Note: the PDK is modified. The flow below ran on IHP SG13G2 with a modified .lib file, in which the cells' delays, pin capacitances and power were randomly rescaled. The results are therefore not those of the original IHP SG13G2. The other PDK files (.lef, .gds, wire RC) are unchanged.

### src/rtl/ddr_cmd_scheduler.sv
`timescale 1ns/1ps
`default_nettype none
// ============================================================================
// Module  : ddr_cmd_scheduler
// Purpose : Open-page DDR4 command scheduler (ACT/RD/WR/PRE/PREA/REF) with
//           per-bank open-row tracking and TRCD/TRP/TRFC spacing.
// Revision: 1.0 - initial release
// ============================================================================
module ddr_cmd_scheduler #(
    parameter int BGWIDTH   = 2,
    parameter int BAWIDTH   = 2,
    parameter int ADDRWIDTH = 17,
    parameter int COLWIDTH  = 10,
    parameter int TRCD      = 4,
    parameter int TRP       = 4,
    parameter int TRFC      = 8
) (
    input  logic                 clk,
    input  logic                 reset_n,
    input  logic                 req_valid,
    output logic                 req_ready,
    input  logic                 req_wr,
    input  logic [BGWIDTH-1:0]   req_bg,
    input  logic [BAWIDTH-1:0]   req_ba,
    input  logic [ADDRWIDTH-1:0] req_row,
    input  logic [COLWIDTH-1:0]  req_col,
    output logic                 done,
    input  logic                 ref_req,
    output logic                 ref_ack,
    output logic                 cs_n,
    output logic                 act_n,
    output logic                 cke,
    output logic [ADDRWIDTH-1:0] A,
    output logic [BGWIDTH-1:0]   bg,
    output logic [BAWIDTH-1:0]   ba
);
    localparam int c_BKW   = BGWIDTH + BAWIDTH;
    localparam int c_NBANK = 1 << c_BKW;
    localparam int c_TMAX  = (TRFC > TRP) ? ((TRFC > TRCD) ? TRFC : TRCD)
                                          : ((TRP > TRCD) ? TRP : TRCD);
    localparam int c_CNTW  = (c_TMAX < 1) ? 1 : $clog2(c_TMAX + 1);
    // A wait state lasts T-1 cycles; the command state itself is the first one
    localparam logic [c_CNTW-1:0] c_RCD_LD = c_CNTW'((TRCD > 1) ? TRCD - 2 : 0);
    localparam logic [c_CNTW-1:0] c_RP_LD  = c_CNTW'((TRP  > 1) ? TRP  - 2 : 0);
    localparam logic [c_CNTW-1:0] c_RFC_LD = c_CNTW'((TRFC > 1) ? TRFC - 2 : 0);

    typedef enum logic [3:0] {
        S_IDLE = 4'd0, S_PRE = 4'd1, S_WAIT_RP = 4'd2, S_ACT = 4'd3, S_WAIT_RCD = 4'd4,
        S_RW = 4'd5, S_PREA = 4'd6, S_WAIT_RPA = 4'd7, S_REF = 4'd8, S_WAIT_RFC = 4'd9
    } state_t;

    typedef enum logic [2:0] {
        C_DES = 3'd0, C_ACT = 3'd1, C_RW = 3'd2, C_PRE = 3'd3, C_PREA = 3'd4, C_REF = 3'd5
    } cmd_t;

    state_t               r_state, w_state_nxt;
    cmd_t                 w_cmd;
    logic [c_CNTW-1:0]    r_cnt, w_cnt_nxt;
    logic                 w_ack_nxt, w_accept, w_hit;
    logic [c_BKW-1:0]     r_bank, w_bank;
    logic [ADDRWIDTH-1:0] r_row, w_row;
    logic [COLWIDTH-1:0]  r_col, w_col;
    logic                 r_wr, w_wr;
    logic [c_NBANK-1:0]   r_open;
    logic [ADDRWIDTH-1:0] r_open_row [c_NBANK];
    logic                 r_done, r_ref_ack, r_cs_n, r_act_n, r_cke;
    logic [ADDRWIDTH-1:0] r_a;
    logic [BGWIDTH-1:0]   r_bg;
    logic [BAWIDTH-1:0]   r_ba;

    // In IDLE the live request is the target; afterwards the latched copy
    assign w_bank = (r_state == S_IDLE) ? {req_bg, req_ba} : r_bank;
    assign w_row  = (r_state == S_IDLE) ? req_row : r_row;
    assign w_col  = (r_state == S_IDLE) ? req_col : r_col;
    assign w_wr   = (r_state == S_IDLE) ? req_wr  : r_wr;
    assign w_hit  = r_open[w_bank] && (r_open_row[w_bank] == w_row);

    assign req_ready = (r_state == S_IDLE) && r_cke && !ref_req;

    function automatic logic [ADDRWIDTH-1:0] f_cmd_a(input logic ras, input logic cas,
                                                     input logic we, input logic a10,
                                                     input logic [COLWIDTH-1:0] col);
        logic [ADDRWIDTH-1:0] v;
        v                 = '0;
        v[COLWIDTH-1:0]   = col;
        v[10]             = a10;
        v[16]             = ras;
        v[15]             = cas;
        v[14]             = we;
        return v;
    endfunction

    always_comb begin
        w_state_nxt = r_state;
        w_cnt_nxt   = r_cnt;
        w_cmd       = C_DES;
        w_ack_nxt   = 1'b0;
        w_accept    = 1'b0;
        case (r_state)
            S_IDLE: begin
                if (r_cke && ref_req) begin
                    w_state_nxt = S_PREA;
                    w_cmd       = C_PREA;
                end else if (req_valid && req_ready) begin
                    w_accept = 1'b1;
                    if (w_hit) begin
                        w_state_nxt = S_RW;
                        w_cmd       = C_RW;
                    end else if (r_open[w_bank]) begin
                        w_state_nxt = S_PRE;
                        w_cmd       = C_PRE;
                    end else begin
                        w_state_nxt = S_ACT;
                        w_cmd       = C_ACT;
                    end
                end
            end
            S_PRE, S_WAIT_RP: begin
                if ((r_state == S_PRE && TRP <= 1) || (r_state == S_WAIT_RP && r_cnt == '0)) begin
                    w_state_nxt = S_ACT;
                    w_cmd       = C_ACT;
                end else if (r_state == S_PRE) begin
                    w_state_nxt = S_WAIT_RP;
                    w_cnt_nxt   = c_RP_LD;
                end else begin
                    w_cnt_nxt = r_cnt - c_CNTW'(1);
                end
            end
            S_ACT, S_WAIT_RCD: begin
                if ((r_state == S_ACT && TRCD <= 1) || (r_state == S_WAIT_RCD && r_cnt == '0)) begin
                    w_state_nxt = S_RW;
                    w_cmd       = C_RW;
                end else if (r_state == S_ACT) begin
                    w_state_nxt = S_WAIT_RCD;
                    w_cnt_nxt   = c_RCD_LD;
                end else begin
                    w_cnt_nxt = r_cnt - c_CNTW'(1);
                end
            end
            S_RW: w_state_nxt = S_IDLE;
            S_PREA, S_WAIT_RPA: begin
                if ((r_state == S_PREA && TRP <= 1) || (r_state == S_WAIT_RPA && r_cnt == '0)) begin
                    w_state_nxt = S_REF;
                    w_cmd       = C_REF;
                end else if (r_state == S_PREA) begin
                    w_state_nxt = S_WAIT_RPA;
                    w_cnt_nxt   = c_RP_LD;
                end else begin
                    w_cnt_nxt = r_cnt - c_CNTW'(1);
                end
            end
            S_REF: begin
                w_state_nxt = S_WAIT_RFC;
                if (TRFC <= 1) w_ack_nxt = 1'b1;
                else           w_cnt_nxt = c_RFC_LD;
            end
            S_WAIT_RFC: begin
                // ack is held for its cycle inside WAIT_RFC so IDLE never sees a stale ref_req
                if (r_ref_ack)           w_state_nxt = S_IDLE;
                else if (r_cnt == '0)    w_ack_nxt   = 1'b1;
                else                     w_cnt_nxt   = r_cnt - c_CNTW'(1);
            end
            default: w_state_nxt = S_IDLE;
        endcase
    end

    always_ff @(posedge clk or negedge reset_n) begin
        if (!reset_n) begin
            r_state   <= S_IDLE;
            r_cnt     <= '0;
            r_open    <= '0;
            for (int i = 0; i < c_NBANK; i++) r_open_row[i] <= '0;
            r_bank    <= '0;
            r_row     <= '0;
            r_col     <= '0;
            r_wr      <= 1'b0;
            r_done    <= 1'b0;
            r_ref_ack <= 1'b0;
            r_cke     <= 1'b0;
            r_cs_n    <= 1'b1;
            r_act_n   <= 1'b1;
            r_a       <= '0;
            r_bg      <= '0;
            r_ba      <= '0;
        end else begin
            r_state   <= w_state_nxt;
            r_cnt     <= w_cnt_nxt;
            r_cke     <= 1'b1;
            r_ref_ack <= w_ack_nxt;
            r_done    <= (w_cmd == C_RW);
            if (w_accept) begin
                r_bank <= w_bank;
                r_row  <= w_row;
                r_col  <= w_col;
                r_wr   <= w_wr;
            end
            r_cs_n  <= (w_cmd == C_DES);
            r_act_n <= (w_cmd != C_ACT);
            r_a     <= '0;
            r_bg    <= '0;
            r_ba    <= '0;
            case (w_cmd)
                C_ACT: begin
                    r_a                <= w_row;
                    {r_bg, r_ba}       <= w_bank;
                    r_open[w_bank]     <= 1'b1;
                    r_open_row[w_bank] <= w_row;
                end
                C_RW: begin
                    r_a          <= f_cmd_a(1'b1, 1'b0, !w_wr, 1'b0, w_col);
                    {r_bg, r_ba} <= w_bank;
                end
                C_PRE: begin
                    r_a            <= f_cmd_a(1'b0, 1'b1, 1'b0, 1'b0, '0);
                    {r_bg, r_ba}   <= w_bank;
                    r_open[w_bank] <= 1'b0;
                end
                C_PREA: begin
                    r_a    <= f_cmd_a(1'b0, 1'b1, 1'b0, 1'b1, '0);
                    r_open <= '0;
                end
                C_REF:   r_a <= f_cmd_a(1'b0, 1'b0, 1'b1, 1'b0, '0);
                default: r_a <= '0;
            endcase
        end
    end

    assign done    = r_done;
    assign ref_ack = r_ref_ack;
    assign cs_n    = r_cs_n;
    assign act_n   = r_act_n;
    assign cke     = r_cke;
    assign A       = r_a;
    assign bg      = r_bg;
    assign ba      = r_ba;

endmodule
`default_nettype wire

### config.mk
export PLATFORM = ihp-sg13g2
export DESIGN_NAME = ddr_cmd_scheduler
export DESIGN_NICKNAME = d
export VERILOG_FILES = /design/src/rtl/ddr_cmd_scheduler.sv
export SDC_FILE = /design/constraint.sdc
export NUM_CORES = 1
export LEC_CHECK = 0
export CORE_ASPECT_RATIO = 1.25
export CORE_MARGIN = 25
export CORE_UTILIZATION = 35
export DETAILED_ROUTE_END_ITERATION = 10
export DONT_BUFFER_PORTS = 1
export LIB_FILES = /design/modified/sg13g2_stdcell_typ_1p20V_25C.lib
export PLACE_DENSITY = 0.51
export SETUP_SLACK_MARGIN = 0.3
export SLEW_MARGIN = 15
export SYNTH_ARGS = -nofsm -noshare
export SYNTH_HDL_FRONTEND = slang
export SYNTH_SLANG_ARGS = --single-unit
### constraint.sdc
create_clock -name clk -period 4.4 [get_ports clk]
set_input_delay 0.44 -clock clk [delete_from_list [all_inputs] [get_ports clk]]
set_output_delay 0.44 -clock clk [all_outputs]
set_load 0.02 [all_outputs]
### ihp-sg13g2_excerpts/config.mk
# From ihp-sg13g2/config.mk (excerpt)
# A value set with ?= is a default, which the design's own settings replace.
export DONT_USE_CELLS += \
sg13g2_lgcp_1 \
sg13g2_sighold \
sg13g2_slgcp_1 \
sg13g2_dfrbp_2
export IO_PLACER_V ?= Metal2
export IO_PLACER_H ?= Metal3
export CORE_MARGIN ?= 17.5
export PLACE_DENSITY ?= 0.65
export MIN_ROUTING_LAYER    ?= Metal2
export MAX_ROUTING_LAYER    ?= Metal5
### ihp-sg13g2_excerpts/tech.lef
# From ihp-sg13g2/lef/sg13g2_tech.lef (excerpt)
LAYER Metal1
  TYPE ROUTING ;
  DIRECTION HORIZONTAL ;
  PITCH 0.42 ;
  WIDTH 0.16 ;
END Metal1
LAYER Metal2
  TYPE ROUTING ;
  DIRECTION VERTICAL ;
  PITCH 0.48 ;
  WIDTH 0.20 ;
END Metal2
LAYER Metal3
  TYPE ROUTING ;
  DIRECTION HORIZONTAL ;
  PITCH 0.42 ;
  WIDTH 0.20 ;
END Metal3
LAYER Metal4
  TYPE ROUTING ;
  DIRECTION VERTICAL ;
  PITCH 0.48 ;
  WIDTH 0.20 ;
END Metal4
LAYER Metal5
  TYPE ROUTING ;
  DIRECTION HORIZONTAL ;
  PITCH 0.42 ;
  WIDTH 0.20 ;
END Metal5
# From ihp-sg13g2/lef/sg13g2_stdcell.lef (excerpt)
SITE CoreSite
  CLASS CORE ;
  SIZE 0.48 BY 3.78 ;
END CoreSite
### ihp-sg13g2_excerpts/setRC.tcl
# From ihp-sg13g2/setRC.tcl (excerpt)
# Resistance in kohm and capacitance in pF, per um of wire. Final timing uses extracted values instead.
set_layer_rc -layer Metal2 -resistance 2.53519E-03 -capacitance 1.69121E-04
set_layer_rc -layer Metal3 -resistance 1.54329E-03 -capacitance 1.82832E-04
set_layer_rc -layer Metal4 -resistance 6.31424E-04 -capacitance 1.66454E-04
set_layer_rc -layer Metal5 -resistance 6.84051E-04 -capacitance 8.57431E-05
set_wire_rc -signal -resistance 2.07259E-03 -capacitance 1.73072E-04
set_wire_rc -clock -resistance 2.48603E-03 -capacitance 1.44812E-04
### ihp-sg13g2_excerpts/modified/cells.lib
/* modified .lib: these are not the original PDK's values */
/* An excerpt, not the whole library; the values are the modified ones that the flow read. It holds,
   for a selection of cell families, the type with the most instances after synthesis (run 1). Some
   cells of the worst setup path after synthesis (run 1) are included. Delay tables are given for
   some arcs of that path, cut to the rows and columns near its slews and loads. Of an arc's
   conditions, only those that set its delay on the path are kept. Further tables are examples, with
   their first few index points only. Other cells, attributes and tables are omitted. */
/* /design/modified/sg13g2_stdcell_typ_1p20V_25C.lib (modified) */
library (sg13g2_stdcell_typ_1p20V_25C) {
  delay_model : table_lookup;
  capacitive_load_unit (1,pf);
  leakage_power_unit : "1pW";
  time_unit : "1ns";
  voltage_unit : "1V";
  nom_voltage : 1.2;
  power_lut_template (POWER_7x7ds1) {
    variable_1 : input_transition_time;
    variable_2 : total_output_net_capacitance;
  }
  lu_table_template (TIMING_DELAY_7x7ds1) {
    variable_1 : input_net_transition;
    variable_2 : total_output_net_capacitance;
  }
  power_lut_template (passive_POWER_7x1ds1) {
    variable_1 : input_transition_time;
  }
  cell (sg13g2_a21oi_1) {
    area : 9.072;
    cell_leakage_power : 202.624;
    pin (Y) {
      direction : "output";
      function : "!((A1*A2)+B1)";
      max_capacitance : 0.3;
    }
    pin (A1) {
      direction : "input";
      capacitance : 0.00325503;
    }
    pin (A2) {
      direction : "input";
      capacitance : 0.00329345;
    }
    pin (B1) {
      direction : "input";
      capacitance : 0.00310855;
    }
  }
  cell (sg13g2_a221oi_1) {
    area : 14.5152;
    pin (Y) {
      direction : "output";
      function : "!((A1*A2)+(B1*B2)+C1)";
      max_capacitance : 0.3;
      timing () {
        related_pin : "B1";
        timing_sense : negative_unate;
        timing_type : combinational;
        when : "(A1 * !A2 * B2 * !C1)";
        cell_rise (TIMING_DELAY_7x7ds1) {
          index_1 ("0.0186, 0.0966");
          index_2 ("0.001, 0.0234");
          values ( \
            "0.146971, 0.456197", \
            "0.188042, 0.501963" \
          );
        }
      }
    }
    pin (A1) {
      direction : "input";
      capacitance : 0.00320387;
    }
    pin (A2) {
      direction : "input";
      capacitance : 0.00324267;
    }
    pin (B1) {
      direction : "input";
      capacitance : 0.00315849;
    }
    pin (B2) {
      direction : "input";
      capacitance : 0.00326224;
    }
    pin (C1) {
      direction : "input";
      capacitance : 0.00308437;
    }
  }
  cell (sg13g2_and2_1) {
    area : 9.072;
    cell_leakage_power : 188.526;
    pin (X) {
      direction : "output";
      function : "(A*B)";
      max_capacitance : 0.3;
    }
    pin (A) {
      direction : "input";
      capacitance : 0.00277139;
    }
    pin (B) {
      direction : "input";
      capacitance : 0.00276437;
    }
  }
  cell (sg13g2_and4_1) {
    area : 14.5152;
    pin (X) {
      direction : "output";
      function : "(A*B*C*D)";
      max_capacitance : 0.3;
      timing () {
        related_pin : "B";
        timing_sense : positive_unate;
        timing_type : combinational;
        cell_rise (TIMING_DELAY_7x7ds1) {
          index_1 ("0.0966, 0.174, 0.3294");
          index_2 ("0.001, 0.0234");
          values ( \
            "0.321944, 0.493117", \
            "0.370148, 0.544316", \
            "0.445028, 0.625246" \
          );
        }
      }
    }
    pin (A) {
      direction : "input";
      capacitance : 0.00258305;
    }
    pin (B) {
      direction : "input";
      capacitance : 0.00272041;
    }
    pin (C) {
      direction : "input";
      capacitance : 0.0027154;
    }
    pin (D) {
      direction : "input";
      capacitance : 0.00272407;
    }
  }
  cell (sg13g2_buf_1) {
    area : 7.2576;
    cell_leakage_power : 189.745;
    pin (X) {
      direction : "output";
      function : "A";
      max_capacitance : 0.3;
    }
    pin (A) {
      direction : "input";
      capacitance : 0.00269343;
    }
  }
  cell (sg13g2_buf_8) {
    area : 23.5872;
    pin (X) {
      direction : "output";
      function : "A";
      max_capacitance : 2.4;
      timing () {
        related_pin : "A";
        timing_sense : positive_unate;
        timing_type : combinational;
        cell_fall (TIMING_DELAY_7x7ds1) {
          index_1 ("0.0186, 0.0966");
          index_2 ("0.001, 0.1872");
          values ( \
            "0.0869963, 0.177446", \
            "0.138273, 0.230392" \
          );
        }
      }
    }
    pin (A) {
      direction : "input";
      capacitance : 0.0101933;
    }
  }
  cell (sg13g2_dfrbpq_1) {
    area : 48.9888;
    cell_leakage_power : 1005.72;
    pin (Q) {
      direction : "output";
      function : "IQ";
      max_capacitance : 0.3;
      timing () {
        related_pin : "CLK";
        timing_sense : non_unate;
        timing_type : rising_edge;
        cell_fall (TIMING_DELAY_7x7ds1) {
          index_1 ("0.0186, 0.0966");
          index_2 ("0.001, 0.0234");
          values ( \
            "0.172799, 0.234212", \
            "0.214921, 0.276475" \
          );
        }
      }
    }
    pin (CLK) {
      direction : "input";
      capacitance : 0.00235423;
      internal_power () {
        rise_power (passive_POWER_7x1ds1) {
          index_1 ("0.0186, 0.0966, 0.174");
          values ( \
            "0.0124829, 0.0120464, 0.0120762" \
          );
        }
      }
    }
    pin (D) {
      direction : "input";
      capacitance : 0.00120668;
    }
    pin (RESET_B) {
      direction : "input";
      capacitance : 0.00432366;
    }
    ff (IQ,IQN) {
      clear : "RESET_B'";
      clocked_on : "CLK";
      next_state : "D";
    }
  }
  cell (sg13g2_inv_1) {
    area : 5.4432;
    cell_leakage_power : 68.0435;
    pin (Y) {
      direction : "output";
      function : "!(A)";
      max_capacitance : 0.3;
      timing () {
        related_pin : "A";
        timing_sense : negative_unate;
        timing_type : combinational;
        cell_rise (TIMING_DELAY_7x7ds1) {
          index_1 ("0.0186, 0.0966, 0.174");
          index_2 ("0.001, 0.0234");
          values ( \
            "0.0345487, 0.142627", \
            "0.0669201, 0.213997", \
            "0.0830916, 0.27053" \
          );
        }
      }
    }
    pin (A) {
      direction : "input";
      capacitance : 0.00232263;
    }
  }
  cell (sg13g2_mux2_1) {
    area : 18.144;
    cell_leakage_power : 339.948;
    pin (X) {
      direction : "output";
      function : "(!S*A0)+(S*A1)";
      max_capacitance : 0.3;
      timing () {
        related_pin : "S";
        timing_sense : negative_unate;
        timing_type : combinational;
        when : "(A0 * !A1)";
        cell_fall (TIMING_DELAY_7x7ds1) {
          index_1 ("0.0186, 0.0966");
          index_2 ("0.001, 0.0234");
          values ( \
            "0.213455, 0.315213", \
            "0.264868, 0.366515" \
          );
        }
      }
      internal_power () {
        related_pin : "S";
        rise_power (POWER_7x7ds1) {
          index_1 ("0.0186, 0.0966, 0.174");
          index_2 ("0.001, 0.0234, 0.039");
          values ( \
            "0.0136152, 0.0141861, 0.0142273", \
            "0.0134781, 0.0140201, 0.0141077", \
            "0.0134313, 0.0138671, 0.0139595" \
          );
        }
      }
    }
    pin (A0) {
      direction : "input";
      capacitance : 0.00255811;
    }
    pin (A1) {
      direction : "input";
      capacitance : 0.00265384;
    }
    pin (S) {
      direction : "input";
      capacitance : 0.00464629;
    }
  }
  cell (sg13g2_nand2_1) {
    area : 7.2576;
    cell_leakage_power : 170.616;
    pin (Y) {
      direction : "output";
      function : "!(A*B)";
      max_capacitance : 0.3;
      internal_power () {
        related_pin : "B";
        rise_power (POWER_7x7ds1) {
          index_1 ("0.0186, 0.0966, 0.174");
          index_2 ("0.001, 0.0234");
          values ( \
            "0.00182224, 0.00196007", \
            "0.00167973, 0.0018329", \
            "0.00178841, 0.00177529" \
          );
        }
      }
    }
    pin (A) {
      direction : "input";
      capacitance : 0.00282821;
    }
    pin (B) {
      direction : "input";
      capacitance : 0.00291856;
    }
  }
  cell (sg13g2_nand3_1) {
    area : 9.072;
    pin (Y) {
      direction : "output";
      function : "!(A*B*C)";
      max_capacitance : 0.3;
      timing () {
        related_pin : "B";
        timing_sense : negative_unate;
        timing_type : combinational;
        cell_rise (TIMING_DELAY_7x7ds1) {
          index_1 ("0.0186, 0.0966, 0.174");
          index_2 ("0.001, 0.0234");
          values ( \
            "0.033377, 0.105198", \
            "0.0644631, 0.154158", \
            "0.0815072, 0.193688" \
          );
        }
      }
    }
    pin (A) {
      direction : "input";
      capacitance : 0.00282217;
    }
    pin (B) {
      direction : "input";
      capacitance : 0.0029493;
    }
    pin (C) {
      direction : "input";
      capacitance : 0.00291959;
    }
  }
  cell (sg13g2_nor2_1) {
    area : 7.2576;
    cell_leakage_power : 157.555;
    pin (Y) {
      direction : "output";
      function : "!(A+B)";
      max_capacitance : 0.3;
      timing () {
        related_pin : "A";
        timing_sense : negative_unate;
        timing_type : combinational;
        cell_rise (TIMING_DELAY_7x7ds1) {
          index_1 ("0.0186, 0.0966, 0.174");
          index_2 ("0.001, 0.0234");
          values ( \
            "0.0469816, 0.193667", \
            "0.0734839, 0.228525", \
            "0.0878842, 0.25894" \
          );
        }
      }
    }
    pin (A) {
      direction : "input";
      capacitance : 0.00264539;
    }
    pin (B) {
      direction : "input";
      capacitance : 0.00253958;
    }
  }
  cell (sg13g2_o21ai_1) {
    area : 9.072;
    cell_leakage_power : 203.89;
    pin (Y) {
      direction : "output";
      function : "!((A1+A2)*B1)";
      max_capacitance : 0.3;
      timing () {
        related_pin : "A1";
        timing_sense : negative_unate;
        timing_type : combinational;
        cell_rise (TIMING_DELAY_7x7ds1) {
          index_1 ("0.0186, 0.0966");
          index_2 ("0.001, 0.0234, 0.039");
          values ( \
            "0.0728572, 0.243753, 0.360773", \
            "0.10393, 0.279075, 0.396402" \
          );
        }
      }
    }
    pin (A1) {
      direction : "input";
      capacitance : 0.0034727;
    }
    pin (A2) {
      direction : "input";
      capacitance : 0.00344082;
    }
    pin (B1) {
      direction : "input";
      capacitance : 0.00330592;
    }
  }
  cell (sg13g2_or4_1) {
    area : 14.5152;
    cell_leakage_power : 210.985;
    pin (X) {
      direction : "output";
      function : "(A+B+C+D)";
      max_capacitance : 0.3;
      timing () {
        related_pin : "A";
        timing_sense : positive_unate;
        timing_type : combinational;
        cell_fall (TIMING_DELAY_7x7ds1) {
          index_1 ("0.0186, 0.0966");
          index_2 ("0.001, 0.0234");
          values ( \
            "0.376377, 0.55205", \
            "0.42927, 0.604901" \
          );
        }
      }
    }
    pin (A) {
      direction : "input";
      capacitance : 0.00253609;
    }
    pin (B) {
      direction : "input";
      capacitance : 0.00244721;
    }
    pin (C) {
      direction : "input";
      capacitance : 0.0024151;
    }
    pin (D) {
      direction : "input";
      capacitance : 0.00233464;
    }
  }
  cell (sg13g2_tiehi) {
    area : 7.2576;
    cell_leakage_power : 92.9058;
    pin (L_HI) {
      direction : "output";
      function : "1";
    }
  }
  cell (sg13g2_xnor2_1) {
    area : 14.5152;
    cell_leakage_power : 241.511;
    pin (Y) {
      direction : "output";
      function : "!(A^B)";
      max_capacitance : 0.3;
      timing () {
        related_pin : "B";
        timing_sense : positive_unate;
        timing_type : combinational;
        when : "A";
        cell_rise (TIMING_DELAY_7x7ds1) {
          index_1 ("0.174, 0.3294");
          index_2 ("0.001, 0.0234");
          values ( \
            "0.219022, 0.343627", \
            "0.273299, 0.402399" \
          );
        }
      }
    }
    pin (A) {
      direction : "input";
      capacitance : 0.00624019;
    }
    pin (B) {
      direction : "input";
      capacitance : 0.00564802;
    }
  }
}
(results with the modified .lib)
======== After elaboration in Yosys (flattened, before gate mapping) ========
Cells that the tools add are included.
word-level totals
  bits in registers ....................... 354
  bits of input ports ..................... 36
  output and inout bits ................... 27
  logic and storage cells ................. 141
operators by class
  add/sub/neg operators ................... 1
  $lt $le $gt $ge ......................... 4
  equal/unequal tests ..................... 25
  multiplexer cells ....................... 53
  bitwise logic cells ..................... 4
  reductions and logical operators ........ 23
operators with widths
  cell                  count
  $bwmux W272           1
  $pmux W17 S5          1
  $mux W4               18
  $bmux W17 S4          1
  $demux W17 S4         1
  $mux W17              4
  $pmux W16 S3          1
  $pmux W4 S6           1
  $pmux W4 S5           1
  $eq A17 B17 Y1        1
  $and A16 B16 Y16      1
  $not A16 Y16          1
  $or A16 B16 Y16       1
  $mux W2               7
  $eq A4 B3 Y1 const B  3
  $ne A2 B2 Y1 const B  6
  $pmux W3 S4           1
  $logic_and A1 B1 Y1   10
  $mux W1               10
  $mux W10              1
  $mux W3               3
  $ne A3 B3 Y1 const B  3
  $eq A4 B2 Y1 const B  2
  $eq A4 B4 Y1 const B  2
  22 further kinds      29

======== Depth between registers and ports, before layout ========
Gate-level depths: netlist (run 1).
  word-level depth ........................ 15
  mapped depth ............................ 22
  gate-level depth less buffers ........... 11

======== Worst setup path after synthesis (run 1) ========
OpenSTA, ideal clock, no wires.
  kind .................................... register to register
  start ................................... reg r_state[1]
  end ..................................... reg r_open_row[214] (netlist name)
  library setup time ...................... 144 ps
  arrival time ............................ 3917 ps
  data required time ...................... 4256 ps
  path slack .............................. 339 ps
  stages on the path, launching flop included .. 20
  path buffers ............................ 8
  period minus slack after synthesis ...... 4061 ps
  cells stage by stage .................... dfrbpq_1 -> buf_8 -> or4_1 -> buf_4 -> mux2_1 -> buf_4 -> buf_8 -> mux2_1 -> a221oi_1 -> xnor2_1 -> nand3_1 -> a221oi_1 -> and4_1 -> a221oi_1 -> buf_4 -> buf_8 -> nand3_1 -> buf_8 -> buf_16 -> mux2_1
between the ends
  word-level cells in the longest chain between the ends .. 13
  elaborated cells between the ends (all ways) .. 41
  those cells by class .................... order compare: 2; eq/ne: 8; mux: 18; bitwise: 1; reduce/logical: 12
ends and longest elaborated chain
  what                                         line     text
  start, declared                              56       state_t r_state, w_state_nxt;
  start signal, assigned                       186      r_state <= w_state_nxt;
  $logic_not A4 Y1                             --
  $mux W4                                      72       assign w_bank = (r_state == S_IDLE) ? {req_bg, req_ba} : r_bank;
  $not A4 Y5 (not written as such)             76, 207
  $bmux W17 S4                                 76       assign w_hit = r_open[w_bank] && (r_open_row[w_bank] == w_row);
  $mux W17 (not written as such) (2 in a row)  76
  $eq A17 B17 Y1                               76
  $logic_and A1 B1 Y1                          76
  $mux W2                                      106      if (w_hit) begin
  $mux W2                                      104      end else if (req_valid && req_ready) begin
  $mux W3                                      101      if (r_cke && ref_req) begin
  $pmux W3 S4                                  99       case (r_state)
  $eq A3 B1 Y1                                 202      case (w_cmd)
  end signal, assigned by index                207      r_open_row[w_bank] <= w_row;
  end, declared                                65       logic [ADDRWIDTH-1:0] r_open_row [c_NBANK];
Several ways; a longest one is shown, not always the timed one. The select of a mux whose other input is x is not followed.
A chain may end at the register's enable or synchronous reset.

======== Worst setup path after layout (run 1) ========
  start ................................... reg r_state[1]
  end ..................................... reg r_open_row[18] (netlist name)
The elaborated chain is that of the path after synthesis.

======== Cells and area after synthesis (run 1), for the excerpt's cell types ========
cells by type
  cell type                      count  area of all instances (um^2)
  dfrbpq_1                       354    17342.0
  mux2_1                         352    6386.7
  nand2_1                        147    1066.9
  nand3_1                        106    961.6
  o21ai_1                        80     725.8
  nor2_1                         78     566.1
  buf_1                          62     450.0
  a21oi_1                        56     508.0
  inv_1                          49     266.7
  and2_1                         44     399.2
  a221oi_1                       31     450.0
  buf_8                          24     566.1
  xnor2_1                        10     145.2
  and4_1                         8      116.1
  or4_1                          5      72.6
  tiehi                          1      7.3
  types not in the excerpt (17)  325    4294.8
  total                          1732   34324.9

======== Worst setup path after synthesis (run 1), arc by arc ========
OpenSTA, ideal clock, no wires.
launch
  kind .................................... register to register
  launch clock arrival .................... 0.0000 ns
arcs
  cell type  arc       transitions   input slew (ns)  load (pF)  arc delay (ns)
  dfrbpq_1   CLK to Q  rise to fall  0.0000           0.0100     0.1875
  buf_8      A to X    fall to fall  0.0452           0.0282     0.1178
  or4_1      A to X    fall to fall  0.0372           0.0042     0.4142
  buf_4      A to X    fall to fall  0.0929           0.0376     0.1709
  mux2_1     S to X    fall to rise  0.0620           0.0046     0.2236
  buf_4      A to X    rise to rise  0.0614           0.0150     0.1452
  buf_8      A to X    rise to rise  0.0470           0.0396     0.1171
  mux2_1     S to X    rise to fall  0.0472           0.0032     0.2421
  a221oi_1   B1 to Y   fall to rise  0.0554           0.0057     0.2313
  xnor2_1    B to Y    rise to rise  0.2191           0.0030     0.2463
  nand3_1    B to Y    rise to fall  0.1593           0.0032     0.1225
  a221oi_1   B2 to Y   fall to rise  0.0772           0.0058     0.2652
  and4_1     B to X    rise to rise  0.2212           0.0033     0.4112
  a221oi_1   B2 to Y   rise to fall  0.0896           0.0042     0.1415
  buf_4      A to X    fall to fall  0.1302           0.0371     0.1882
  buf_8      A to X    fall to fall  0.0635           0.0280     0.1298
  nand3_1    B to Y    fall to rise  0.0379           0.0104     0.0730
  buf_8      A to X    rise to rise  0.0744           0.0581     0.1457
  buf_16     A to X    rise to rise  0.0608           0.0451     0.1175
  mux2_1     S to X    rise to fall  0.0373           0.0012     0.2267
end of the path
  arrival time ............................ 3.9172 ns
  data required time ...................... 4.2557 ns
  path slack .............................. 0.3385 ns

(results with the modified .lib)
==> metrics.md, run 1 <==
| Metric | Value |
|---|---|
| Failing checks | `negative setup slack` |
| Global-route wire length before repair | `120.6 mm` |
| Vias per cell | `7.077` |
| Die Wd | `330.1 µm` |
| Final hold violation count | `0` |
| Number of global-route vias before repair | `14683` |
| Relative slew slack | `76.62%` |
| CP Class | `flop to flop` |
| Latest clock arrival within the worst-skew pair | `0.46 ns` |
| Synth Register Bits | `354` |
| Layout Nets | `2100` |
| Die area | `0.1321 mm²` |
| Most common cell in the netlist | `dfrbpq_1` |
| Minimum clock period | `5.222 ns` |
| DRC | `0` |
| Placed insts | `1942` |
| Final critical-path setup slack | `-0.8217 ns` |
| Cell Pwr Density | `410.4 mW/mm²` |
| CP max stage cell | `or4_1` |
| LEAKAGE | `6252 nW` |
| Max IR drop VDD | `7.825 mV` |
| Register area share after synthesis | `50.52%` |
| Skew final | `0.02300 ns` |
| WL Metal4 | `3.551 mm` |
| Area growth from synthesis to layout | `18.19%` |
| Gpl congestion | `0.5276` |
| Worst Path Arrival | `5.53 ns` |
| Distinct cell type count after synthesis | `33` |
| Final setup fails | `313` |
| Pins over their fanout limit | `0` |
| Synth Flop Type | `dfrbpq_1` |
| Cell taking the most area after synthesis | `dfrbpq_1` |
| Top cells by count, synth | `dfrbpq_1 (354), mux2_1 (352), nand2_1 (147), nand3_1 (106), o21ai_1 (80)` |
| Tap cells | `0` |
| Initial Util | `35.33%` |
| Chip height | `400.1 µm` |
| Ys Warns | `1` |
| TritonCTS buffer count | `54` |
| Routed len/inst | `40.72 µm` |
| Setup slack at placement | `-1.306 ns` |
| Gr ovfl total | `0` |
| Final Non-Filler Cells | `2066` |
| Row cnt | `92` |
| Largest cells by area after synthesis | `dfrbpq_1 (51%), mux2_1 (19%), nand2_1 (3.1%)` |
| Syn Std Cell Area | `0.03433 mm²` |
| Clock tree buffer depth | `3` |
| Final HPWL DP | `62.66 mm` |
| Outcome | `finished with violations` |
| Root Buffer | `buf_16` |
| WL final | `84.12 mm` |
| Initial antenna violation count | `0` |
| IO Port Bufs | `0` |
| Post-DRT Antenna Nets | `0` |
| Mapped Cells | `1732` |
| Core area | `0.09715 mm²` |
| CP max FO | `6` |
| Share of cells above drive strength 1 | `13.02%` |
| Top cell type's share of synthesized area | `50.52%` |
| Slew at the pin closest to its max-slew limit | `0.5863 ns` |
| Initial DRC count | `979` |
| Largest net degree at the start of global routing | `355` |
| CTS tree | `built` |
| Clk sinks | `354` |
| Setup TNS | `-225.72 ns` |
| DR WL Metal3 | `36.20 mm` |
| DR vias | `14622` |
| R2r setup slk | `-0.82 ns` |
| GRT Util Overall | `8.210%` |
| H-tree depth | `3` |
| Fmax | `0.1915 GHz` |
| Hold/Removal Path Class | `primary input to async pin` |
| CP max stage delay | `0.65 ns` |
| Ant diodes | `0` |
| Most used cell, CP | `buf_1` |
| Max-cap check violation count | `0` |
| TritonRoute pass-1 iters | `5` |
| Avg Cell Area, Syn | `19.82 µm²` |
| I/O pins | `63` |
| Crit start category | `flop` |
| Critical Path Sink Type | `flop` |
| RSZ-0062 raised after global routing | `yes` |
| Tcrit/Tclk final | `118.7%` |
| Clk slew on worst S/H paths | `0.04 ns` |
| Pwr Total | `16.65 mW` |
| Metal2 wire length | `44.33 mm` |
| Syn_nets | `1768` |
| Max-slew violations | `0` |
| Data required time at the worst endpoint | `4.71 ns` |
-- state kept, by name (all words and copies together) (netlist names), 2 cells and up --
signal      cells
r_bank          4
A              17
r_open         16
r_open_row    272
r_state         4
r_row          17
r_cnt           4
r_col          10
ba              2
bg              2
-- path summary, 6_finish.rpt --
kind / start / end / cells past startpoint
max in group asynchronous: reset_n / r_open_row[46]$_DFFE_PN0P_ / 0
hold reg to reg: r_row[16]$_DFFE_PN0P_ / r_row[16]$_DFFE_PN0P_ / 2
min in group clk: req_col[3] / r_col[3]$_DFFE_PN0P_ / 1
hold / removal: reset_n / r_cnt[2]$_DFFE_PN0P_ / 0
setup reg to reg: r_state[1]$_DFFE_PN0P_ / r_open_row[18]$_DFFE_PN0P_ / 31
setup / recovery: r_state[1]$_DFFE_PN0P_ / r_open_row[18]$_DFFE_PN0P_ / 31
-- cells by family (layout without fill, tap and decap cells) --
family | count (synthesis) | count (layout) | synth area share, %
buf+inv | 234 | 568 | 7.871
flops | 354 | 354 | 50.52
other cells | 1 | 1 | 0.02114
simple gates | 516 | 516 | 13.01
xor+xnor | 10 | 10 | 0.4229
mux | 369 | 369 | 20.49
compound gates | 248 | 248 | 7.654
-- power by group --
part	internal (mW)	switching [mW]	total, mW
clock	3.19	1.03	4.22
combinational	3.32	2.58	5.90
sequential	6.22	0.315	6.53
total	12.7	3.92	16.6
-- routing by layer --
metal | track usage, % | up-vias | share of wire, %
Metal5 | 0 | - | 0.045
Metal4 | 0.1510 | 2 | 4.2
Metal3 | 12.45 | 428 | 43
Metal2 | 21.07 | 7134 | 53
Metal1 | - | 7058 | -
-- metrics by stage --
stage               utilization [%]  hold WS, ns  area, µm²
finish                        41.76       0.1715      40570
global route                  41.76       0.1057      40570
CTS                           41.06       0.1210      39890
detailed placement            37.08       0.3108      36020
global placement              37.07       0.3064      36010
floorplan                         -       0.2947      34330
-- cell type report --
type                            count  area, µm²
Clock buffer                       57       2586
Inverter                           49      268.5
Clock inverter                      1      18.14
Tie cell                            1      7.258
Sequential cell                   354      17340
Timing Repair Buffer              461       6006
Fill cell                        5660      56580
Multi-Input combinational cell   1143      14340
-- repair_timing --
item                                   CTS  global route
setup endpoints to repair              313           313
pin swaps                               15            26
cloned                                   0             0
resized for setup                       95            41
endpoints found under the hold margin    0             0
hold buffers                             0             0
setup buffers                           53            13
-- layout by cell type (no fill, tap or decap), drive strengths merged --
cell    Yosys  layout
a21o       35      35
a21oi      56      56
a221oi     31      31
a22oi      46      46
and2       44      44
and3        3       3
and4        8       8
buf       185     518
dfrbpq    354     354
inv        49      50
mux2      352     352
mux4       17      17
nand2     149     149
nand2b     47      47
nand3     106     106
nand3b     10      10
nand4      17      17
nor2       78      78
nor2b      12      12
nor3       17      17
nor4       13      13
o21ai      80      80
or2         3       3
or3         4       4
or4         5       5
tiehi       1       1
xnor2      10      10
-- worst max-delay path: cells and delay by family, from the launching register on --
| kind | cells | cell delay (ns) |
|---|---|---|
| buf+inv | 22 | 2.80 |
| flops | 1 | 0.20 |
| mux | 1 | 0.22 |
| simple gates | 5 | 1.29 |
| compound gates | 3 | 0.57 |
Note: power is estimated with default switching activity, not from simulation.
==> inputs of run 2 (changes only) <==
Settings changed: SKIP_LAST_GASP set to 1.
Clock period 4.4 ns to 6.4 ns, I/O delays scaled along.
(results with the modified .lib)
==> metrics.md, run 2 (synthesis gave the netlist of run 1 again) <==
| Metric | Value |
|---|---|
| Outcome | `complete, no violations (was finished with violations)` |
| Gr ovfl total | `0 (unchanged)` |
| Data required time at the worst endpoint | `6.69 ns (was 4.71 ns)` |
| Cell Pwr Density | `288.4 mW/mm² (was 410.4 mW/mm²)` |
| Initial DRC count | `1035 (was 979)` |
| Metal2 wire length | `42.25 mm (was 44.33 mm)` |
| Row cnt | `92 (unchanged)` |
| Clk slew on worst S/H paths | `0.04 ns (about the same)` |
| Final HPWL DP | `60.78 mm (was 62.66 mm)` |
| Most frequent cells in the layout | `dfrbpq_1 (354), mux2_1 (351), buf_1 (164) (was dfrbpq_1 (354), mux2_1 (350), buf_1 (270))` |
| Core area | `0.09715 mm² (unchanged)` |
| Critical Path Sink Type | `flop (unchanged)` |
| Most common cell after layout, fill and taps aside | `dfrbpq_1 (unchanged)` |
| Global-route wire length before repair | `117.9 mm (was 120.6 mm)` |
| Clk sinks | `354 (unchanged)` |
| Initial antenna violation count | `0 (unchanged)` |
| Area growth from synthesis to layout | `5.841% (was 18.19%)` |
| Tap cells | `0 (unchanged)` |
| WL Metal4 | `3.795 mm (was 3.551 mm)` |
| Fin Hold WS | `0.3190 ns (was 0.1715 ns)` |
| Die Wd | `330.1 µm (unchanged)` |
| Chip height | `400.1 µm (unchanged)` |
| Hold/Removal Path Class | `flop to flop (was primary input to async pin)` |
| Largest net degree at the start of global routing | `355 (unchanged)` |
| Max IR drop VDD | `4.472 mV (was 7.825 mV)` |
| Die area | `0.1321 mm² (unchanged)` |
| DR vias | `13773 (was 14622)` |
| Max-slew violations | `0 (unchanged)` |
| Most used cell, CP | `buf_1 (unchanged)` |
| Root Buffer | `buf_16 (unchanged)` |
| Setup TNS | `0 ns (was -225.72 ns)` |
| DRC | `0 (unchanged)` |
| CP Class | `flop to flop (unchanged)` |
| Routed len/inst | `45.23 µm (was 40.72 µm)` |
| Max-cap check violation count | `0 (unchanged)` |
| CP max FO | `8 (was 6)` |
| TritonCTS buffer count | `54 (unchanged)` |
| Crit path cell chain | `or4_2, buf_4, buf_1, buf_1, nand3b_1, buf_2, buf_1, o21ai_1, a221oi_1, a21o_1, nand3_1, a221oi_1, buf_2, and4_1, a221oi_1, buf_1, buf_1, nand3_1, buf_4, buf_1, mux2_1` |
| Metal3 Use GR | `12.52% (was 12.45%)` |
| Layout Nets | `1857 (was 2100)` |
| Post-Place Cell Area | `0.03345 mm² (was 0.03602 mm²)` |
| Post-DRT Antenna Nets | `0 (unchanged)` |
| CP max stage cell | `or4_2 (was or4_1)` |
| RSZ-0062 raised after global routing | `no (was yes)` |
| Ant diodes | `0 (unchanged)` |
| Gpl congestion | `0.5360 (was 0.5276)` |
| Max reg flops | `272 (unchanged)` |
| Relative slew slack | `75.10% (was 76.62%)` |
| LEAKAGE | `6525 nW (was 6252 nW)` |
| IO Port Bufs | `0 (unchanged)` |
| WL final | `82.45 mm (was 84.12 mm)` |
| Setup slack at placement | `0.1384 ns (was -1.306 ns)` |
| GRT Util Overall | `8.091% (was 8.210%)` |
| Largest Register | `r_open_row (unchanged)` |
| Clock tree buffer depth | `3 (unchanged)` |
| Slew at the pin closest to its max-slew limit | `0.6244 ns (was 0.5863 ns)` |
| Latest clock arrival within the worst-skew pair | `0.44 ns (was 0.46 ns)` |
| Fmax | `0.1743 GHz (was 0.1915 GHz)` |
| Crit start category | `flop (unchanged)` |
| CP max stage delay | `0.55 ns (was 0.65 ns)` |
| DR WL Metal3 | `36.37 mm (was 36.20 mm)` |
| Final hold violation count | `0 (unchanged)` |
| Final Non-Filler Cells | `1823 (was 2066)` |
| Vias per cell | `7.555 (was 7.077)` |
| Worst path buffer plus inverter count | `10 (was 22)` |
| Initial Util | `35.33% (unchanged)` |
| CTS tree | `built (unchanged)` |
| Pins over their fanout limit | `0 (unchanged)` |
| Minimum clock period | `5.736 ns (was 5.222 ns)` |
| Final critical-path setup slack | `0.6641 ns (was -0.8217 ns)` |
| H-tree depth | `3 (unchanged)` |
| CP top delay family | `buffers and inverters (unchanged)` |
| Metal2 Resource Use GR | `20.33% (was 21.07%)` |
| TritonRoute pass-1 iters | `4 (was 5)` |
| Worst Path Arrival | `6.03 ns (was 5.53 ns)` |
| Metal4 Use GR | `0.2602% (was 0.1510%)` |
| I/O pins | `63 (unchanged)` |
| Tcrit/Tclk final | `89.62% (was 118.7%)` |
| Final setup fails | `0 (was 313)` |
| Share of cells above drive strength 1 | `6.473% (was 13.02%)` |
| Number of global-route vias before repair | `14044 (was 14683)` |
| # fillers | `5904 (was 5660)` |
| GRT busiest layer | `Metal2 (unchanged)` |
| Non-Filler Cell Area, Final | `0.03633 mm² (was 0.04057 mm²)` |
| Skew final | `0.01428 ns (was 0.02300 ns)` |
| Placed insts | `1740 (was 1942)` |
==> run 2: cell types whose count changed in the layout (fill, tap and decap cells not counted), sizes merged <==
cell,delta
buf,-243
==> run 2: area by class of cell <==
| cell class | instances | area (µm²) | share of cell area (%) |
|---|---|---|---|
| repair buffers | 218 | 1822 | 5.014 |
| flip-flops and latches | 354 | 17340 | 47.73 |
| clock inverters | 1 | 18.14 | 0.04994 |
| tie cells | 1 | 7.258 | 0.01998 |
| inverters | 49 | 266.7 | 0.7341 |
| multi-input cells | 1143 | 14290 | 39.33 |
| clock buffers | 57 | 2586 | 7.116 |
==> run 2: power by group <==
part           internal (mW)  switching (mW)  total [mW]
combinational           1.48            1.61        3.08
sequential              4.27           0.230        4.50
clock                   2.19           0.692        2.89
==> run 2: tightest hold or removal path, cell delays in order (launching register included) <==
cell	delay, ns
dfrbpq_1	0.20
nand2_1	0.04
o21ai_1	0.04
==> run 2: metal layers <==
layer | part of all wire, % | up-vias
Metal1 | - | 6566
Metal2 | 51 | 6786
Metal3 | 44 | 415
Metal4 | 4.6 | 6
Metal5 | 0.042 | -
==> run 2: through the flow <==
stage          power [mW]  util, %
2_1_floorplan       6.781        -
3_3_place_gp        7.553    34.43
3_5_place_dp        7.555    34.43
4_1_cts             10.43    37.19
5_1_grt             10.84    37.40
6_report            10.48    37.40
==> run 2: worst paths after layout <==
| check | start | end | slack (ns) | cells after the start |
|---|---|---|---|---|
| worst min-delay path | r_row[1]$_DFFE_PN0P_ | r_row[1]$_DFFE_PN0P_ | 0.32 | 2 |
| worst min register to register | r_row[1]$_DFFE_PN0P_ | r_row[1]$_DFFE_PN0P_ | 0.32 | 2 |
| max in group asynchronous | reset_n | r_row[5]$_DFFE_PN0P_ | 5.62 | 0 |
| worst max register to register | r_state[1]$_DFFE_PN0P_ | r_open_row[236]$_DFFE_PN0P_ | 0.66 | 21 |
| min in group asynchronous | reset_n | r_cnt[0]$_DFFE_PN0P_ | 0.36 | 0 |
| worst max-delay path | r_state[1]$_DFFE_PN0P_ | r_open_row[236]$_DFFE_PN0P_ | 0.66 | 21 |
==> run 2: timing repair <==
action,in CTS,in global routing
setup buffers,6,19
pin swaps,1,7
resized for setup,1,7
hold buffers,0,0
endpoints found under the setup margin,33,240
==> inputs of run 3 (changes only) <==
==> constraint.sdc (replaced) <==
create_clock -name clk -period 6.4 [get_ports clk]
set_input_delay 1.28 -clock clk [delete_from_list [all_inputs] [get_ports clk]]
set_output_delay 1.28 -clock clk [all_outputs]
set_load 0.02 [all_outputs]
(results with the modified .lib)
==> metrics.md, run 3 (synthesis gave the netlist of run 1 again) <==
| Metric | Value |
|---|---|
| Outcome | `complete, no violations (unchanged)` |
| Initial antenna violation count | `0 (unchanged)` |
| H-tree depth | `3 (unchanged)` |
| Max reg flops | `272 (unchanged)` |
| Hold Buf Count CTS | `0 (unchanged)` |
| Max-cap check violation count | `0 (unchanged)` |
| Latest clock arrival within the worst-skew pair | `0.45 ns (was 0.44 ns)` |
| Critical Path Sink Type | `flop (unchanged)` |
| Post-Place Cell Area | `0.03344 mm² (was 0.03345 mm²)` |
| Initial Util | `35.33% (unchanged)` |
| Worst Path Arrival | `6.11 ns (was 6.03 ns)` |
| Largest Register | `r_open_row (unchanged)` |
| Root Buffer | `buf_16 (unchanged)` |
| Hold path depth | `2 (unchanged)` |
| Hold/Removal Path Class | `flop to flop (unchanged)` |
| Reg2reg start | `r_state[1]$_DFFE_PN0P_ (unchanged)` |
| Setup TNS | `0 ns (unchanged)` |
| Tcrit/Tclk final | `90.76% (was 89.62%)` |
| RSZ-0062 raised after global routing | `yes (was no)` |
| Chip height | `400.1 µm (unchanged)` |
| Final setup fails | `0 (unchanged)` |
| Pins over their fanout limit | `0 (unchanged)` |
| Ant diodes | `0 (unchanged)` |
| Clk slew on worst S/H paths | `0.04 ns (about the same)` |
| Number of global-route vias before repair | `13628 (was 14044)` |
| CP max stage delay | `0.58 ns (was 0.55 ns)` |
| CP top delay family | `buffers and inverters (unchanged)` |
| IO Port Bufs | `0 (unchanged)` |
| Die Wd | `330.1 µm (unchanged)` |
| Share of cells above drive strength 1 | `5.476% (was 6.473%)` |
| Gr ovfl total | `0 (unchanged)` |
| Area growth from synthesis to layout | `5.206% (was 5.841%)` |
| CP max stage cell | `or4_2 (unchanged)` |
| Worst path buffer plus inverter count | `7 (was 10)` |
| GRT Util Overall | `7.830% (was 8.091%)` |
| Global-route wire length before repair | `114.5 mm (was 117.9 mm)` |
| Row cnt | `92 (unchanged)` |
| DR vias | `13496 (was 13773)` |
| CP max FO | `8 (unchanged)` |
| Max IR drop VDD | `4.739 mV (was 4.472 mV)` |
| Most frequent cells in the layout | `dfrbpq_1 (354), mux2_1 (351), buf_1 (167) (was dfrbpq_1 (354), mux2_1 (351), buf_1 (164))` |
| Layout Nets | `1842 (was 1857)` |
| Crit start category | `flop (unchanged)` |
| Final HPWL DP | `59.87 mm (was 60.78 mm)` |
| Reg2Reg Depth | `18 (was 21)` |
| Gpl congestion | `0.5287 (was 0.5360)` |
| LEAKAGE | `6538 nW (was 6525 nW)` |
| Minimum clock period | `5.808 ns (was 5.736 ns)` |
| WL final | `80.33 mm (was 82.45 mm)` |
| Hold EP | `r_row[1]$_DFFE_PN0P_ (unchanged)` |
| R2r setup slk | `0.59 ns (was 0.66 ns)` |
| Most common cell after layout, fill and taps aside | `dfrbpq_1 (unchanged)` |
| Non-Filler Cell Area, Final | `0.03611 mm² (was 0.03633 mm²)` |
| Largest net degree at the start of global routing | `355 (unchanged)` |
| Crit path cell chain | `or4_2, buf_8, mux2_1, buf_2, buf_1, buf_1, a22oi_1, a22oi_1, a21o_1, nand3_1, a221oi_1, and4_1, a221oi_1, buf_1, buf_1, buf_1, and2_1, a21o_1 (was or4_2, buf_4, buf_1, buf_1, nand3b_1, buf_2, buf_1, o21ai_1, a221oi_1, a21o_1, nand3_1, a221oi_1, buf_2, and4_1, a221oi_1, buf_1, buf_1, nand3_1, buf_4, buf_1, mux2_1)` |
| Multi-input gate area | `0.01428 mm² (was 0.01429 mm²)` |
| TritonCTS buffer count | `54 (unchanged)` |
| TritonRoute pass-1 iters | `4 (unchanged)` |
| Most used cell, CP | `buf_1 (unchanged)` |
| I/O pins | `63 (unchanged)` |
| Relative slew slack | `73.29% (was 75.10%)` |
| CP Class | `flop to flop (unchanged)` |
| Sequential Area | `0.01734 mm² (unchanged)` |
| Final hold violation count | `0 (unchanged)` |
| # fillers | `5938 (was 5904)` |
| Skew final | `0.01582 ns (was 0.01428 ns)` |
| Clk sinks | `354 (unchanged)` |
| Hold path start | `r_row[1]$_DFFE_PN0P_ (unchanged)` |
| Cell Pwr Density | `288.3 mW/mm² (was 288.4 mW/mm²)` |
| CTS tree | `built (unchanged)` |
| Core area | `0.09715 mm² (unchanged)` |
| Worst setup path start | `r_state[1]$_DFFE_PN0P_ (unchanged)` |
| Tap cells | `0 (unchanged)` |
| Die area | `0.1321 mm² (unchanged)` |
| Routed len/inst | `44.43 µm (was 45.23 µm)` |
| Fmax | `0.1722 GHz (was 0.1743 GHz)` |
| DRC | `0 (unchanged)` |
| Reg2reg end | `A[5]$_DFF_PN0_ (was r_open_row[236]$_DFFE_PN0P_)` |
| Clock tree buffer depth | `3 (unchanged)` |
| Vias per cell | `7.465 (was 7.555)` |
| Initial DRC count | `764 (was 1035)` |
| Data required time at the worst endpoint | `6.70 ns (was 6.69 ns)` |
| Post-DRT Antenna Nets | `0 (unchanged)` |
| Slew at the pin closest to its max-slew limit | `0.6697 ns (was 0.6244 ns)` |
| Max-slew violations | `0 (unchanged)` |
[run 3: cell count changes in the layout (fill, tap and decap cells not counted)]
cell	previous run	this run
buf_1	164	167
nor4_2	1	0
buf_4	18	6
buf_2	33	27
nor4_1	12	13
[run 3: through the flow]
step / hold slack [ns] / utilization [%] / power (mW) / worst slack, ns / instances
final: 0.3183 / 37.17 / 10.41 / 0.5915 / 1808
after global routing: 0.3395 / 37.17 / 10.79 / 0.2545 / 1808
after CTS: 0.3227 / 37.10 / 10.40 / 0.3236 / 1804
after detailed placement: 0.3112 / 34.42 / 7.540 / 0.2099 / 1746
after global placement: 0.3050 / 34.42 / 7.526 / 0.3306 / 1746
after floorplan: 0.2947 / - / 6.781 / 1.812 / 1732
[run 3: worst max-delay path by stage]
| stage | end | slack (ns) | depth (start not counted) |
|---|---|---|---|
| 2_1_floorplan | r_open_row[214]$_DFFE_PN0P_ | 1.81 | 17 |
| 3_3_place_gp | A[5]$_DFF_PN0_ | 0.33 | 16 |
| 3_5_place_dp | r_open_row[129]$_DFFE_PN0P_ | 0.21 | 17 |
| 4_1_cts | r_open_row[125]$_DFFE_PN0P_ | 0.32 | 16 |
| 5_1_grt | A[5]$_DFF_PN0_ | 0.25 | 18 |
| 6_report | A[5]$_DFF_PN0_ | 0.59 | 18 |
[run 3: report_power, final]
group	switching (mW)	internal, mW
clock network	0.694	2.19
logic	1.56	1.46
registers	0.226	4.27
[run 3: cell type report]
type / instances / area share [%]
Clock buffer: 57 / 7.159
Tie cell: 1 / 0.02010
Inverter: 49 / 0.7385
Multi-Input combinational cell: 1143 / 39.54
Clock inverter: 1 / 0.05024
Sequential cell: 354 / 48.02
Timing Repair Buffer: 203 / 4.471
[run 3: tightest hold or removal path: cells and delay by family, from the launching register on]
family             cells  cell delay, ns
and+or+nand+nor        1            0.04
AOI/OAI and AO/OA      1            0.04
DFF                    1            0.20
[run 3: what timing repair did]
action | in CTS | in global routing
setup buffers | 0 | 4
setup endpoints to repair | 0 | 240
gates resized for setup | 0 | 4
[run 3: per-layer routing]
| layer | part of all wire (%) | global-route usage [%] | up-vias | routed length (µm) |
|---|---|---|---|---|
| Metal1 | - | - | 6532 | - |
| Metal4 | 3.7 | 0.3213 | 2 | 2987 |
| Metal5 | 0.0050 | 0 | - | 4 |
| Metal2 | 52 | 19.35 | 6588 | 41440 |
| Metal3 | 45 | 12.32 | 374 | 35890 |
